File: src/rtl/register_dump_uart.sv
// Register-file dump engine: strobes each debug address in turn and streams the
// captured 32-bit word out as four 8N1 UART bytes, most significant byte first.
module register_dump_uart #(
  parameter int CLKS_PER_BIT = 434,
  parameter int NUM_REGS     = 32
) (
  input  logic        clock,
  input  logic        reset,
  input  logic        start,
  input  logic [31:0] data_out_debug,
  output logic [4:0]  read_address_debug,
  output logic        clock_debug,
  output logic        tx,
  output logic        busy,
  output logic        done
);

  localparam int BW = (CLKS_PER_BIT > 1) ? $clog2(CLKS_PER_BIT) : 1;
  localparam logic [BW-1:0] BAUD_LAST = BW'(CLKS_PER_BIT - 1);
  // NEXT occupies the final cycle of the last stop bit, so the exit fires one cycle early.
  localparam logic [BW-1:0] BAUD_EXIT = BW'(CLKS_PER_BIT - 2);
  localparam logic [4:0]    ADDR_LAST = 5'(NUM_REGS - 1);

  localparam logic [2:0] S_IDLE      = 3'd0;
  localparam logic [2:0] S_STROBE_HI = 3'd1;
  localparam logic [2:0] S_STROBE_LO = 3'd2;
  localparam logic [2:0] S_SEND      = 3'd3;
  localparam logic [2:0] S_NEXT      = 3'd4;

  logic [2:0]    state_q, state_d;
  logic [4:0]    addr_q, addr_d;
  logic          strobe_q, strobe_d;
  logic          tx_q, tx_d;
  logic          busy_q, busy_d;
  logic          done_q, done_d;
  logic          load_q, load_d;
  logic [BW-1:0] baud_q, baud_d;
  logic [3:0]    bit_q, bit_d;
  logic [1:0]    byte_q, byte_d;
  logic [31:0]   word_q, word_d;
  logic [7:0]    sr_q, sr_d;

  // Next-state logic for sequencing, strobe generation and serialization.
  always_comb begin
    state_d  = state_q;
    addr_d   = addr_q;
    strobe_d = 1'b0;
    tx_d     = tx_q;
    busy_d   = busy_q;
    done_d   = 1'b0;
    load_d   = load_q;
    baud_d   = baud_q;
    bit_d    = bit_q;
    byte_d   = byte_q;
    word_d   = word_q;
    sr_d     = sr_q;
    case (state_q)
      S_IDLE: begin
        if (start) begin
          busy_d  = 1'b1;
          state_d = S_STROBE_HI;
        end else begin
          state_d = S_IDLE;
        end
      end
      S_STROBE_HI: begin
        strobe_d = 1'b1;
        state_d  = S_STROBE_LO;
      end
      S_STROBE_LO: begin
        load_d  = 1'b1;
        state_d = S_SEND;
      end
      S_SEND: begin
        if (load_q) begin
          load_d = 1'b0;
          word_d = data_out_debug;
          sr_d   = data_out_debug[31:24];
          tx_d   = 1'b0;
          baud_d = {BW{1'b0}};
          bit_d  = 4'd0;
          byte_d = 2'd0;
        end else if (baud_q == BAUD_LAST) begin
          baud_d = {BW{1'b0}};
          if (bit_q == 4'd9) begin
            bit_d  = 4'd0;
            byte_d = byte_q + 2'd1;
            word_d = {word_q[23:0], 8'h00};
            sr_d   = word_q[23:16];
            tx_d   = 1'b0;
          end else begin
            bit_d = bit_q + 4'd1;
            if (bit_q == 4'd8) begin
              tx_d = 1'b1;
            end else begin
              tx_d = sr_q[0];
              sr_d = {1'b0, sr_q[7:1]};
            end
          end
        end else begin
          baud_d = baud_q + BW'(1);
          if (byte_q == 2'd3 && bit_q == 4'd9 && baud_q == BAUD_EXIT) begin
            state_d = S_NEXT;
          end else begin
            state_d = S_SEND;
          end
        end
      end
      S_NEXT: begin
        baud_d = {BW{1'b0}};
        bit_d  = 4'd0;
        byte_d = 2'd0;
        if (addr_q == ADDR_LAST) begin
          addr_d  = 5'd0;
          busy_d  = 1'b0;
          done_d  = 1'b1;
          state_d = S_IDLE;
        end else begin
          addr_d  = addr_q + 5'd1;
          state_d = S_STROBE_HI;
        end
      end
      default: begin
        state_d = S_IDLE;
      end
    endcase
  end

  // State register with asynchronous abort to idle.
  always_ff @(posedge clock or posedge reset) begin
    if (reset) begin
      state_q  <= S_IDLE;
      addr_q   <= 5'd0;
      strobe_q <= 1'b0;
      tx_q     <= 1'b1;
      busy_q   <= 1'b0;
      done_q   <= 1'b0;
      load_q   <= 1'b0;
      baud_q   <= {BW{1'b0}};
      bit_q    <= 4'd0;
      byte_q   <= 2'd0;
      word_q   <= 32'd0;
      sr_q     <= 8'd0;
    end else begin
      state_q  <= state_d;
      addr_q   <= addr_d;
      strobe_q <= strobe_d;
      tx_q     <= tx_d;
      busy_q   <= busy_d;
      done_q   <= done_d;
      load_q   <= load_d;
      baud_q   <= baud_d;
      bit_q    <= bit_d;
      byte_q   <= byte_d;
      word_q   <= word_d;
      sr_q     <= sr_d;
    end
  end

  assign read_address_debug = addr_q;
  assign clock_debug        = strobe_q;
  assign tx                 = tx_q;
  assign busy               = busy_q;
  assign done               = done_q;

endmodule

File: config.mk
export PLATFORM = ihp-sg13g2
export DESIGN_NAME = register_dump_uart
export DESIGN_NICKNAME = d
export VERILOG_FILES = /design/src/rtl/register_dump_uart.sv
export SDC_FILE = /design/constraint.sdc
export NUM_CORES = 1
export LEC_CHECK = 0
export BUFFER_PORTS_ARGS = -buffer_cell sg13g2_buf_2
export CAP_MARGIN = 25
export CORE_UTILIZATION = 55
export CTS_BUF_LIST = sg13g2_buf_2
export CTS_CLUSTER_DIAMETER = 40
export CTS_CLUSTER_SIZE = 7
export DETAILED_ROUTE_END_ITERATION = 10
export PLACE_DENSITY = 0.78
export SKIP_CTS_REPAIR_TIMING = 1
export SLEW_MARGIN = 40
export SYNTH_ARGS = -nofsm -noshare
export SYNTH_HDL_FRONTEND = slang
export SYNTH_SLANG_ARGS = --single-unit
export TNS_END_PERCENT = 1
File: constraint.sdc
create_clock -name clock -period 2.8 [get_ports clock]
set_clock_uncertainty 0.2 [all_clocks]
set_input_delay 0.42 -clock clock [delete_from_list [all_inputs] [get_ports clock]]
set_output_delay 0.42 -clock clock [all_outputs]
set_load 0.02 [all_outputs]
; ---- Word-level counts from Yosys, hierarchy flattened
; Index checks and enable logic that the tools add are counted.
[op_classes]
n_addsub = 4
n_eq_ne = 17
muxes = 36
reduce_logical = 15
[ops]
columns = op, count
row1 = $mux W24, 3
row2 = $mux W8, 4
row3 = $eq A9 B9 Y1 const B, 2
row4 = $mux W9, 2
row5 = $pmux W9 S2, 1
row6 = $pmux W3 S5, 1
row7 = $mux W4, 3
row8 = $reduce_and A3 Y1, 4
row9 = $mux W1, 11
row10 = $reduce_bool A2 Y1, 5
row11 = $add A9 B1 Y9 const B, 1
row12 = $mux W3, 3
row13 = $eq A4 B4 Y1 const B, 2
row14 = $ne A2 B2 Y1 const B, 4
row15 = $pmux W4 S2, 1
row16 = $eq A3 B2 Y1 const B, 2
row17 = $mux W2, 3
row18 = $ne A3 B3 Y1 const B, 2
row19 = $reduce_and A2 Y1, 3
row20 = $add A5 B1 Y5 const B, 1
row21 = $eq A5 B5 Y1 const B, 1
row22 = $mux W5, 1
row23 = $add A4 B1 Y4 const B, 1
row24 = $pmux W1 S2, 2
row25 = 8 further kinds, 9
[word_totals]
reg_bits = 60
out_inout_bits = 9
word_cells = 84

; ---- Logic depth before layout (Yosys ltp)
; Gate-level depths: netlist of the first run.
[logic_depth]
ltp_word = 7
mapped_depth = 9
mapped_depth_nobuf = 5

; ---- Least setup slack after synthesis of the first run
; No wires, ideal clock.
[synth_path]
path_type = reg-to-reg
start = register baud_q[0]
end = register sr_q[7]
setup_time_ns = 0.122
arrival_ns = 1.057
required_time_ns = 2.478
setup_slack_ns = 1.422
stages_incl_launch_ff = 7
n_path_buf = 1
period_less_slack_ns = 1.378
path_cell_list = dfrbpq_1 > nand2b_1 > nand3b_1 > buf_4 > or3_1 > a21oi_2 > mux2_1
[synth_between]
elab_chain_len = 3
[synth_rtl]
columns = element, line
row1 = "start, declared", 37  ; logic [BW-1:0] baud_q, baud_d;
row2 = "start signal, assigned", 139  ; baud_q <= {BW{1'b0}};
row3 = "start signal, assigned", 152  ; baud_q <= baud_d;
row4 = $eq A9 B9 Y1, 83  ; end else if (baud_q == BAUD_LAST) begin
row5 = $reduce_bool A2 Y1 (no line), -
row6 = $reduce_and A3 Y1 (no line), -
row7 = "end signal, assigned", 156  ; sr_q <= sr_d;
row8 = "end, declared", 41  ; logic [7:0] sr_q, sr_d;
; No other way between the ends.
; A chain may end at the register's enable or synchronous reset.

; ---- Worst setup path after layout of the first run
[layout_path]
start = register baud_q[0]
end = register word_q[9]
[layout_between]
elab_chain_len = 3
[layout_rtl]
columns = element, line
row1 = $eq A9 B9 Y1, 83
row2 = $reduce_bool A2 Y1 (no line), -
row3 = $reduce_and A3 Y1 (no line), -
row4 = "end signal, assigned", 155  ; word_q <= word_d;
row5 = "end, declared", 40  ; logic [31:0] word_q, word_d;
; No other way between the ends.

==> results_dict.tcl, run 1 <==
set metrics [dict create \
    fin_setup_tns_ns 0 \
    hold_viol_final 0 \
    clkPwrFrac_pct 20.5 \
    nWellTaps 0 \
    rsz0062_at_grt "false" \
    p_switching_uw 218 \
    antenna_found_initial 0 \
    wl_metal3_um 4490 \
    grt.busiest_layer "Metal2" \
    io_buffer_count 43 \
    route.metal4.wl_um 353 \
    metal2_usage_pct 18.6 \
    clock_path_buffers 2 \
    cts_root_buf "buf_2" \
    slew_headroom_pct 82.2 \
    metal2_length_um 4940 \
    worstSetupPathType "reg -> reg" \
    power.total_uw 1510 \
    p_leak_uw 0.253 \
    peakVddDrop_uv 1750 \
    floorplan.initialDensity_pct 57.2 \
    num_vias 2588 \
    wl_per_cell_um 23.4 \
    worstPathRequired_ns 2.78 \
    syn-mean-instance-area_um2 16.5 \
    yosysTopAreaCellShare_pct 51.9 \
    dp_hpwl_um 7580 \
    synth_cells 343 \
    drv_slew 0 \
    synth_area_leader_cell "dfrbpq_1" \
    clk_pin_slew_ns 0.06 \
    ys_warn_count 1 \
    clk_latency_ns 0.33 \
    cp-start-kind "register" \
    wirelength_um 9790 \
    crit_fanout 8 \
    pwr-share-comb_pct 3.1 \
    worst_pin_slew_ns 0.446 \
    pin_count 44 \
    drive_above_1_share_pct 16.7 \
    synthesis.nets 378 \
    crit_path_end_kind "register" \
    ff2ff_setup_slack_ns 1.07 \
    drv_fanout 1 \
    period_minus_slack_ns 1.73 \
    numCtsBuffers 17 \
    timing.fmax_ghz 0.579 \
    route.antenna.remaining_nets 0 \
    fin_nets 451 \
    maxCapViolCount 0 \
    post-synth-top-count-cell "dfrbpq_1" \
    cts_tree "built" \
    die_w_um 137 \
    antenna_cells 0 \
    drt_iter0_drc 139 \
    hold_ws_ns 0.0887 \
    run_status "finished with violations" \
    globalplace.congestion 0.486 \
    intPower_uw 1290 \
    vias_per_cell 6.19 \
    synth_area_um2 5670 \
    grt_pass1_wl_um 16100 \
    drtPass1Iterations 4 \
    fp.dieArea_um2 18600 \
    p_per_area_nw_per_um2 241 \
    synth_seq_area_share_pct 51.9 \
    hp-class "in -> reg" \
    p_sw_share_pct 14.5 \
    grt_util_metal4_pct 0.253 \
    violations "max-fanout violations" \
    ys_ff_latch 60 \
    setup_violations 0 \
    grt_max_degree 17 \
    synth.top_cells.by_count "dfrbpq_1 (60), nor2_1 (59), o21ai_1 (29), nor3_1 (17)" \
    critPathArrivalTime_ns 1.71 \
    ys_top_cells_by_area "dfrbpq_1 (52%), nor2_1 (7.6%), o21ai_1 (4.6%)" \
    synth_cell_types 34 \
    fin_crit_sh_pct 61.7 \
    chipHeight_um 137 \
    area_delta_synth_final_pct 10.5 \
    grt_pass1_vias 2716 \
    num_rows 26 \
    clock-sinks 60 \
    grt_util_metal3_pct 12.8 \
    p_seq_share_pct 76.4 \
    cts_max_level 4 \
    final_util_pct 63.2 \
    drc 0 \
    grt_use_total_pct 7.75 \
    ys.flop_type "dfrbpq_1" \
    overflow 0 \
    core_area_um2 9910 \
]
[cell usage in the layout (no fill, tap or decap)]
cell	netlist	final
xnor2_1	9	9
nor4_2	1	1
or2_1	3	3
nor2_2	1	1
nor3_1	17	17
and3_1	3	3
and2_1	12	12
nand2_1	15	15
nand3b_1	4	4
dfrbpq_1	60	60
a21oi_2	1	1
a21o_1	8	8
buf_2	7	60
nand3_1	9	9
a21oi_1	6	6
nand2_2	2	2
nor4_1	16	16
nor3_2	1	1
or4_1	4	4
mux2_1	8	8
buf_1	6	28
nand2b_1	8	8
nor2_1	59	59
a22oi_1	10	10
or3_1	7	7
nor2b_1	4	4
xor2_1	1	1
o21ai_1	29	29
nand4_1	8	8
inv_1	16	20
nor2b_2	2	2
or2_2	2	2
[cell families (layout without fill, tap and decap cells)]
group                  count (synthesis)  count (layout)  synth area share (%)
AO/OA/AOI/OAI                         54              54                  9.57
flip-flops                            60              60                  51.9
buffers and inverters                 33             108                  4.61
AND/OR/NAND/NOR                      178             178                  28.8
multiplexers                           8               8                  2.56
XOR/XNOR                              10              10                  2.56
[power by group through the flow]
stage | clock, uW | sequential (uW) | combinational, uW
floorplan | 0 | 1170 | 24.1
global placement | 0 | 1170 | 45.7
global route | 353 | 1150 | 52.1
CTS | 316 | 1150 | 46.9
finish | 310 | 1150 | 46.7
detailed placement | 0 | 1170 | 46.6
[state kept, by name, summed over array words and instances, names as in the netlist]
register	cells
baud_q	9
bit_q	4
busy	1
byte_q	2
clock_debug	1
done	1
load_q	1
read_address_debug	5
sr_q	8
state_q	3
tx	1
word_q	24
[per-layer routing]
layer | vias to the layer above | share of wire (%)
Metal2 | 1143 | 50
Metal5 | - | 0
Metal4 | 0 | 3.6
Metal1 | 1381 | -
Metal3 | 64 | 46
[final timing paths]
path	endpoint	start	cells past startpoint
max in group asynchronous	sr_q[3]$_DFFE_PP0P_	reset	5
min	word_q[17]$_DFFE_PP0P_	data_out_debug[17]	3
min in group asynchronous	state_q[1]$_DFFE_PP0P_	reset	2
min reg2reg	read_address_debug[3]$_DFFE_PP0P_	read_address_debug[3]$_DFFE_PP0P_	1
max	word_q[9]$_DFFE_PP0P_	baud_q[0]$_DFFE_PP0P_	7
max reg2reg	word_q[9]$_DFFE_PP0P_	baud_q[0]$_DFFE_PP0P_	7
[metrics by stage]
stage                     instances  worst slack (ns)  instance area (um2)
after floorplan                 343             0.920                 5670
after global placement          397              1.15                 6090
after detailed placement        397              1.10                 6090
after CTS                       418              1.08                 6260
after global routing            418             0.862                 6260
final                           418              1.07                 6260
[critical path, stage by stage, from the launching register on]
cell	delay [ns]
dfrbpq_1	0.25
nand2b_1	0.09
nand3b_1	0.21
buf_1	0.19
nor3_2	0.21
buf_1	0.21
nor3_1	0.07
nor4_1	0.15
[layout make-up]
type / instances / area [um2]
Inverter: 16 / 87.1
Multi-Input combinational cell: 250 / 2470
Clock inverter: 4 / 21.8
Clock buffer: 17 / 154
Fill cell: 534 / 3650
Sequential cell: 60 / 2940
Timing Repair Buffer: 71 / 593
Note: power is estimated with default switching activity, not from simulation.
==> run 2, diff against run 1 <==
==> constraint.sdc (replaced) <==
create_clock -name clock -period 1.6 [get_ports clock]
set_clock_uncertainty 0.2 [all_clocks]
set_input_delay 0.24 -clock clock [delete_from_list [all_inputs] [get_ports clock]]
set_output_delay 0.24 -clock clock [all_outputs]
set_load 0.02 [all_outputs]
==> run 2 against run 1 <==
Net effect:
- the run still ends with max-fanout violations unresolved
- global-route usage is 0.18 points higher
- first-iteration DRC count rose by 46%
- sequential share of layout area shrank 4.7 points
- sequential power up 76%
- via count increased by 9.6%
- utilization is 7.0 points higher
- non-clock buffer count increased by 46
- setup slack lost 1.0 ns
==> results_dict.tcl, run 2 (synthesis gave the netlist of run 1 again) <==
set metrics [dict create \
    run_status "finished with violations" \
    violations "max-fanout violations" \
    worst_pin_slew_ns 0.283 \
    num_vias 2836 \
    period_minus_slack_ns 1.53 \
    chipHeight_um 137 \
    worst_r2r_endpoint "word_q[17]$_DFFE_PP0P_" \
    reg2reg_depth 7 \
    crit_fanout 8 \
    maxCapViolCount 0 \
    clock_path_buffers 2 \
    drive_above_1_share_pct 17.5 \
    wl_metal3_um 4670 \
    top_regs "word_q (24), baud_q (9), sr_q (8)" \
    r2r_start "baud_q[4]$_DFFE_PP0P_" \
    globalplace.congestion 0.489 \
    clk_pin_slew_ns 0.05 \
    clk_latency_ns 0.32 \
    drt_iter0_drc 203 \
    grt_use_total_pct 7.93 \
    fin_nets 497 \
    area_delta_synth_final_pct 22.8 \
    antenna_cells 0 \
    critPathArrivalTime_ns 1.49 \
    worstSetupPathType "reg -> reg" \
    dp_slack_ns 0.0625 \
    regMostFlops "word_q" \
    hp-class "reg -> reg" \
    vias_per_cell 6.11 \
    antenna_found_initial 0 \
    crit_end "word_q[17]$_DFFE_PP0P_" \
    p_leak_uw 0.231 \
    timing.fmax_ghz 0.654 \
    cp-startpoint "baud_q[4]$_DFFE_PP0P_" \
    fin_crit_sh_pct 95.6 \
    critPathMaxStageDelay_ns 0.23 \
    setup_violations 0 \
    overflow 0 \
    cp_slowest_cell "dfrbpq_1" \
    wirelength_um 10700 \
    largest_register_ffs 24 \
    peakVddDrop_uv 4370 \
    metal2_length_um 5380 \
    drv_fanout 1 \
    final_cell_mix "buf_2 (66), nor2_1 (59), dfrbpq_1 (59)" \
    nWellTaps 0 \
    core_area_um2 9910 \
    ff2ff_setup_slack_ns 0.07 \
    worstPathRequired_ns 1.56 \
    drtPass1Iterations 4 \
    clock-sinks 60 \
    die_w_um 137 \
    p_per_area_nw_per_um2 388 \
    grt_pass1_wl_um 16400 \
    critical_path.cell_chain "nor2b_2 -> nand3b_1 -> buf_4 -> nor3_2 -> buf_2 -> nor3_1 -> nor4_1" \
    num_rows 26 \
    crit_path_end_kind "register" \
    hold_viol_final 0 \
    highest_layer "Metal4" \
    numCtsBuffers 17 \
    fp.dieArea_um2 18600 \
    route.antenna.remaining_nets 0 \
    pin_count 44 \
    final_common_cell "buf_2" \
    cts_max_level 4 \
    wl_per_cell_um 23.0 \
    cp-start-kind "register" \
    fin_ws_ns 0.0702 \
    slew_headroom_pct 88.7 \
    cts_root_buf "buf_2" \
    route.metal4.wl_um 649 \
    floorplan.initialDensity_pct 57.2 \
    drv_slew 0 \
    grt_pass1_vias 2718 \
    hold_ws_ns 0.0985 \
    power.total_uw 2700 \
    cts_tree "built" \
    dp_hpwl_um 7790 \
    io_buffer_count 43 \
    grt_max_degree 17 \
    drc 0 \
]
[run 2: how the worst min path moves through the flow]
| stage | start | end | cells past startpoint |
|---|---|---|---|
| floorplan | bit_q[3]$_DFFE_PP0P_ | bit_q[3]$_DFFE_PP0P_ | 2 |
| global placement | read_address_debug[3]$_DFFE_PP0P_ | read_address_debug[3]$_DFFE_PP0P_ | 1 |
| detailed placement | read_address_debug[3]$_DFFE_PP0P_ | read_address_debug[3]$_DFFE_PP0P_ | 1 |
| CTS | data_out_debug[12] | word_q[12]$_DFFE_PP0P_ | 3 |
| global route | read_address_debug[3]$_DFFE_PP0P_ | read_address_debug[3]$_DFFE_PP0P_ | 1 |
| finish | read_address_debug[3]$_DFFE_PP0P_ | read_address_debug[3]$_DFFE_PP0P_ | 1 |
[run 2: worst max-delay path: cells and delay by family (launching register included)]
kind	cells	cell delay [ns]
buf+inv	2	0.29
flops	1	0.23
simple gates	5	0.65
[run 2: layout make-up]
type / count / area [um2]
clock buffers: 17 / 154
multi-input cells: 250 / 2470
inverters: 16 / 88.9
flip-flops and latches: 60 / 2940
fillers: 463 / 2950
repair buffers: 117 / 1290
clock inverters: 4 / 21.8
[run 2: stage by stage]
step,std cells,util [%],setup TNS [ns],area (um2)
2_1_floorplan,343,-,0,5670
6_report,464,70.2,0,6960
3_3_place_gp,405,62.3,0,6170
4_1_cts,426,64.0,0,6340
5_1_grt,464,70.2,-0.0398,6960
3_5_place_dp,405,62.3,0,6170
[run 2: layer usage]
layer   GRT usage (%)  vias up
Metal5              0        -
Metal4          0.608        0
Metal3           13.3      102
Metal2           18.4     1261
Metal1              -     1473
[run 2: report_power, final]
| group | total, uW | internal (uW) | switching [uW] |
|---|---|---|---|
| combinational | 138 | 92.1 | 45.6 |
| clock | 547 | 213 | 334 |
| sequential | 2020 | 2000 | 16.5 |
| total | 2700 | 2310 | 396 |
==> run 3, diff against run 2 <==
==> constraint.sdc (replaced) <==
create_clock -name clock -period 1.7 [get_ports clock]
set_clock_uncertainty 0.2 [all_clocks]
set_input_delay 0.255 -clock clock [delete_from_list [all_inputs] [get_ports clock]]
set_output_delay 0.255 -clock clock [all_outputs]
set_load 0.02 [all_outputs]
==> run 3 against run 2 <==
Net effect:
- the run still ends with max-fanout violations unresolved
- combinational power down 7%
- highest routed layer is now Metal5
- wire length is 0.80% higher
- non-clock buffer count is 3 lower
- clock power decreased by 6.0%
==> results_dict.tcl, run 3 (synthesis gave the netlist of run 1 again) <==
set metrics [dict create \
    run_status "finished with violations" \
    violations "max-fanout violations" \
    grt_use_total_pct 7.82 \
    fp.dieArea_um2 18600 \
    peakVddDrop_uv 3760 \
    chipHeight_um 137 \
    slew_headroom_pct 84.7 \
    drv_slew 0 \
    grt_pass1_vias 2765 \
    fin_nets 494 \
    timing.fmax_ghz 0.642 \
    power.total_uw 2540 \
    largest_register_ffs 24 \
    io_buffer_count 43 \
    route.metal4.wl_um 819 \
    drv_fanout 1 \
    r2r_start "baud_q[0]$_DFFE_PP0P_" \
    wl_per_cell_um 23.4 \
    cp-startpoint "baud_q[0]$_DFFE_PP0P_" \
    antenna_found_initial 0 \
    cts_tree "built" \
    antenna_cells 0 \
    clock_path_buffers 2 \
    clock-sinks 60 \
    pin_count 44 \
    final_cell_mix "buf_2 (61), dfrbpq_1 (60), nor2_1 (59)" \
    fin_setup_tns_ns 0 \
    final_common_cell "buf_2" \
    wirelength_um 10800 \
    drtPass1Iterations 4 \
    clk_latency_ns 0.32 \
    nWellTaps 0 \
    reg2reg_depth 7 \
    area_delta_synth_final_pct 21.6 \
    clk_pin_slew_ns 0.06 \
    fin_crit_sh_pct 91.6 \
    dp_hpwl_um 7780 \
    numCtsBuffers 17 \
    vias_per_cell 6.19 \
    finalInstanceArea_um2 6890 \
    cts_max_level 4 \
    p_leak_uw 0.239 \
    overflow 0 \
    dpl_cell_area_um2 6150 \
    globalplace.congestion 0.500 \
    drive_above_1_share_pct 15.8 \
    worstPathRequired_ns 1.67 \
    metal2_length_um 5380 \
    hp-class "reg -> reg" \
    drt_iter0_drc 306 \
    crit_fanout 7 \
    p_per_area_nw_per_um2 369 \
    die_w_um 137 \
    route.antenna.remaining_nets 0 \
    min_from "read_address_debug[3]$_DFFE_PP0P_" \
    critPathArrivalTime_ns 1.53 \
    crit_path_end_kind "register" \
    hold_ws_ns 0.0992 \
    drc 0 \
    num_rows 26 \
    setup_violations 0 \
    floorplan.initialDensity_pct 57.2 \
    grt_pass1_wl_um 16000 \
    period_minus_slack_ns 1.56 \
    num_vias 2855 \
    core_area_um2 9910 \
    maxCapViolCount 0 \
    cp-start-kind "register" \
    hold_depth 1 \
    grt_max_degree 17 \
    worst_pin_slew_ns 0.385 \
    hold_viol_final 0 \
    cts_root_buf "buf_2" \
    rsz0062_at_grt "false" \
    regMostFlops "word_q" \
    worstSetupPathType "reg -> reg" \
    top_regs "word_q (24), baud_q (9), sr_q (8)" \
    wl_metal3_um 4560 \
]
run 3: final cells by class:
class	instances	area, um2
flip-flops and latches	60	2940
multi-input cells	250	2470
clock buffers	17	154
clock inverters	4	21.8
repair buffers	114	1220
inverters	16	88.9
fillers	433	3010
run 3: stage by stage:
step	utilization [%]	instances	setup WS, ns
5_1_grt	69.6	461	0.0323
4_1_cts	63.9	426	0.110
6_report	69.6	461	0.142
3_3_place_gp	62.1	405	0.187
2_1_floorplan	-	343	0.322
3_5_place_dp	62.1	405	0.141
run 3: layer usage:
layer | vias up | share of wire, % | track usage [%]
Metal2 | 1263 | 50 | 18.5
Metal1 | 1464 | - | -
Metal5 | - | 0.16 | 0
Metal4 | 2 | 7.6 | 0.482
Metal3 | 126 | 42 | 13.0
run 3: worst max-delay path, cell delays in order, from the launching register on:
cell,delay [ns]
dfrbpq_1,0.25
nand2b_1,0.11
nand3b_1,0.14
buf_1,0.16
nor3_2,0.11
buf_1,0.18
nor3_1,0.08
nor4_1,0.18
run 3: worst paths after layout:
| path | slack, ns | end |
|---|---|---|
| max reg2reg | 0.14 | word_q[16]$_DFFE_PP0P_ |
| min reg2reg | 0.1 | read_address_debug[3]$_DFFE_PP0P_ |
| min | 0.1 | read_address_debug[3]$_DFFE_PP0P_ |
| min in group asynchronous | 0.37 | state_q[1]$_DFFE_PP0P_ |
| max in group asynchronous | 0.51 | word_q[19]$_DFFE_PP0P_ |
| max | 0.14 | word_q[16]$_DFFE_PP0P_ |
run 3: report_power, final:
part | internal [uW] | switching, uW
clock | 200 | 314
combinational | 85.7 | 43.2
sequential | 1880 | 15.8
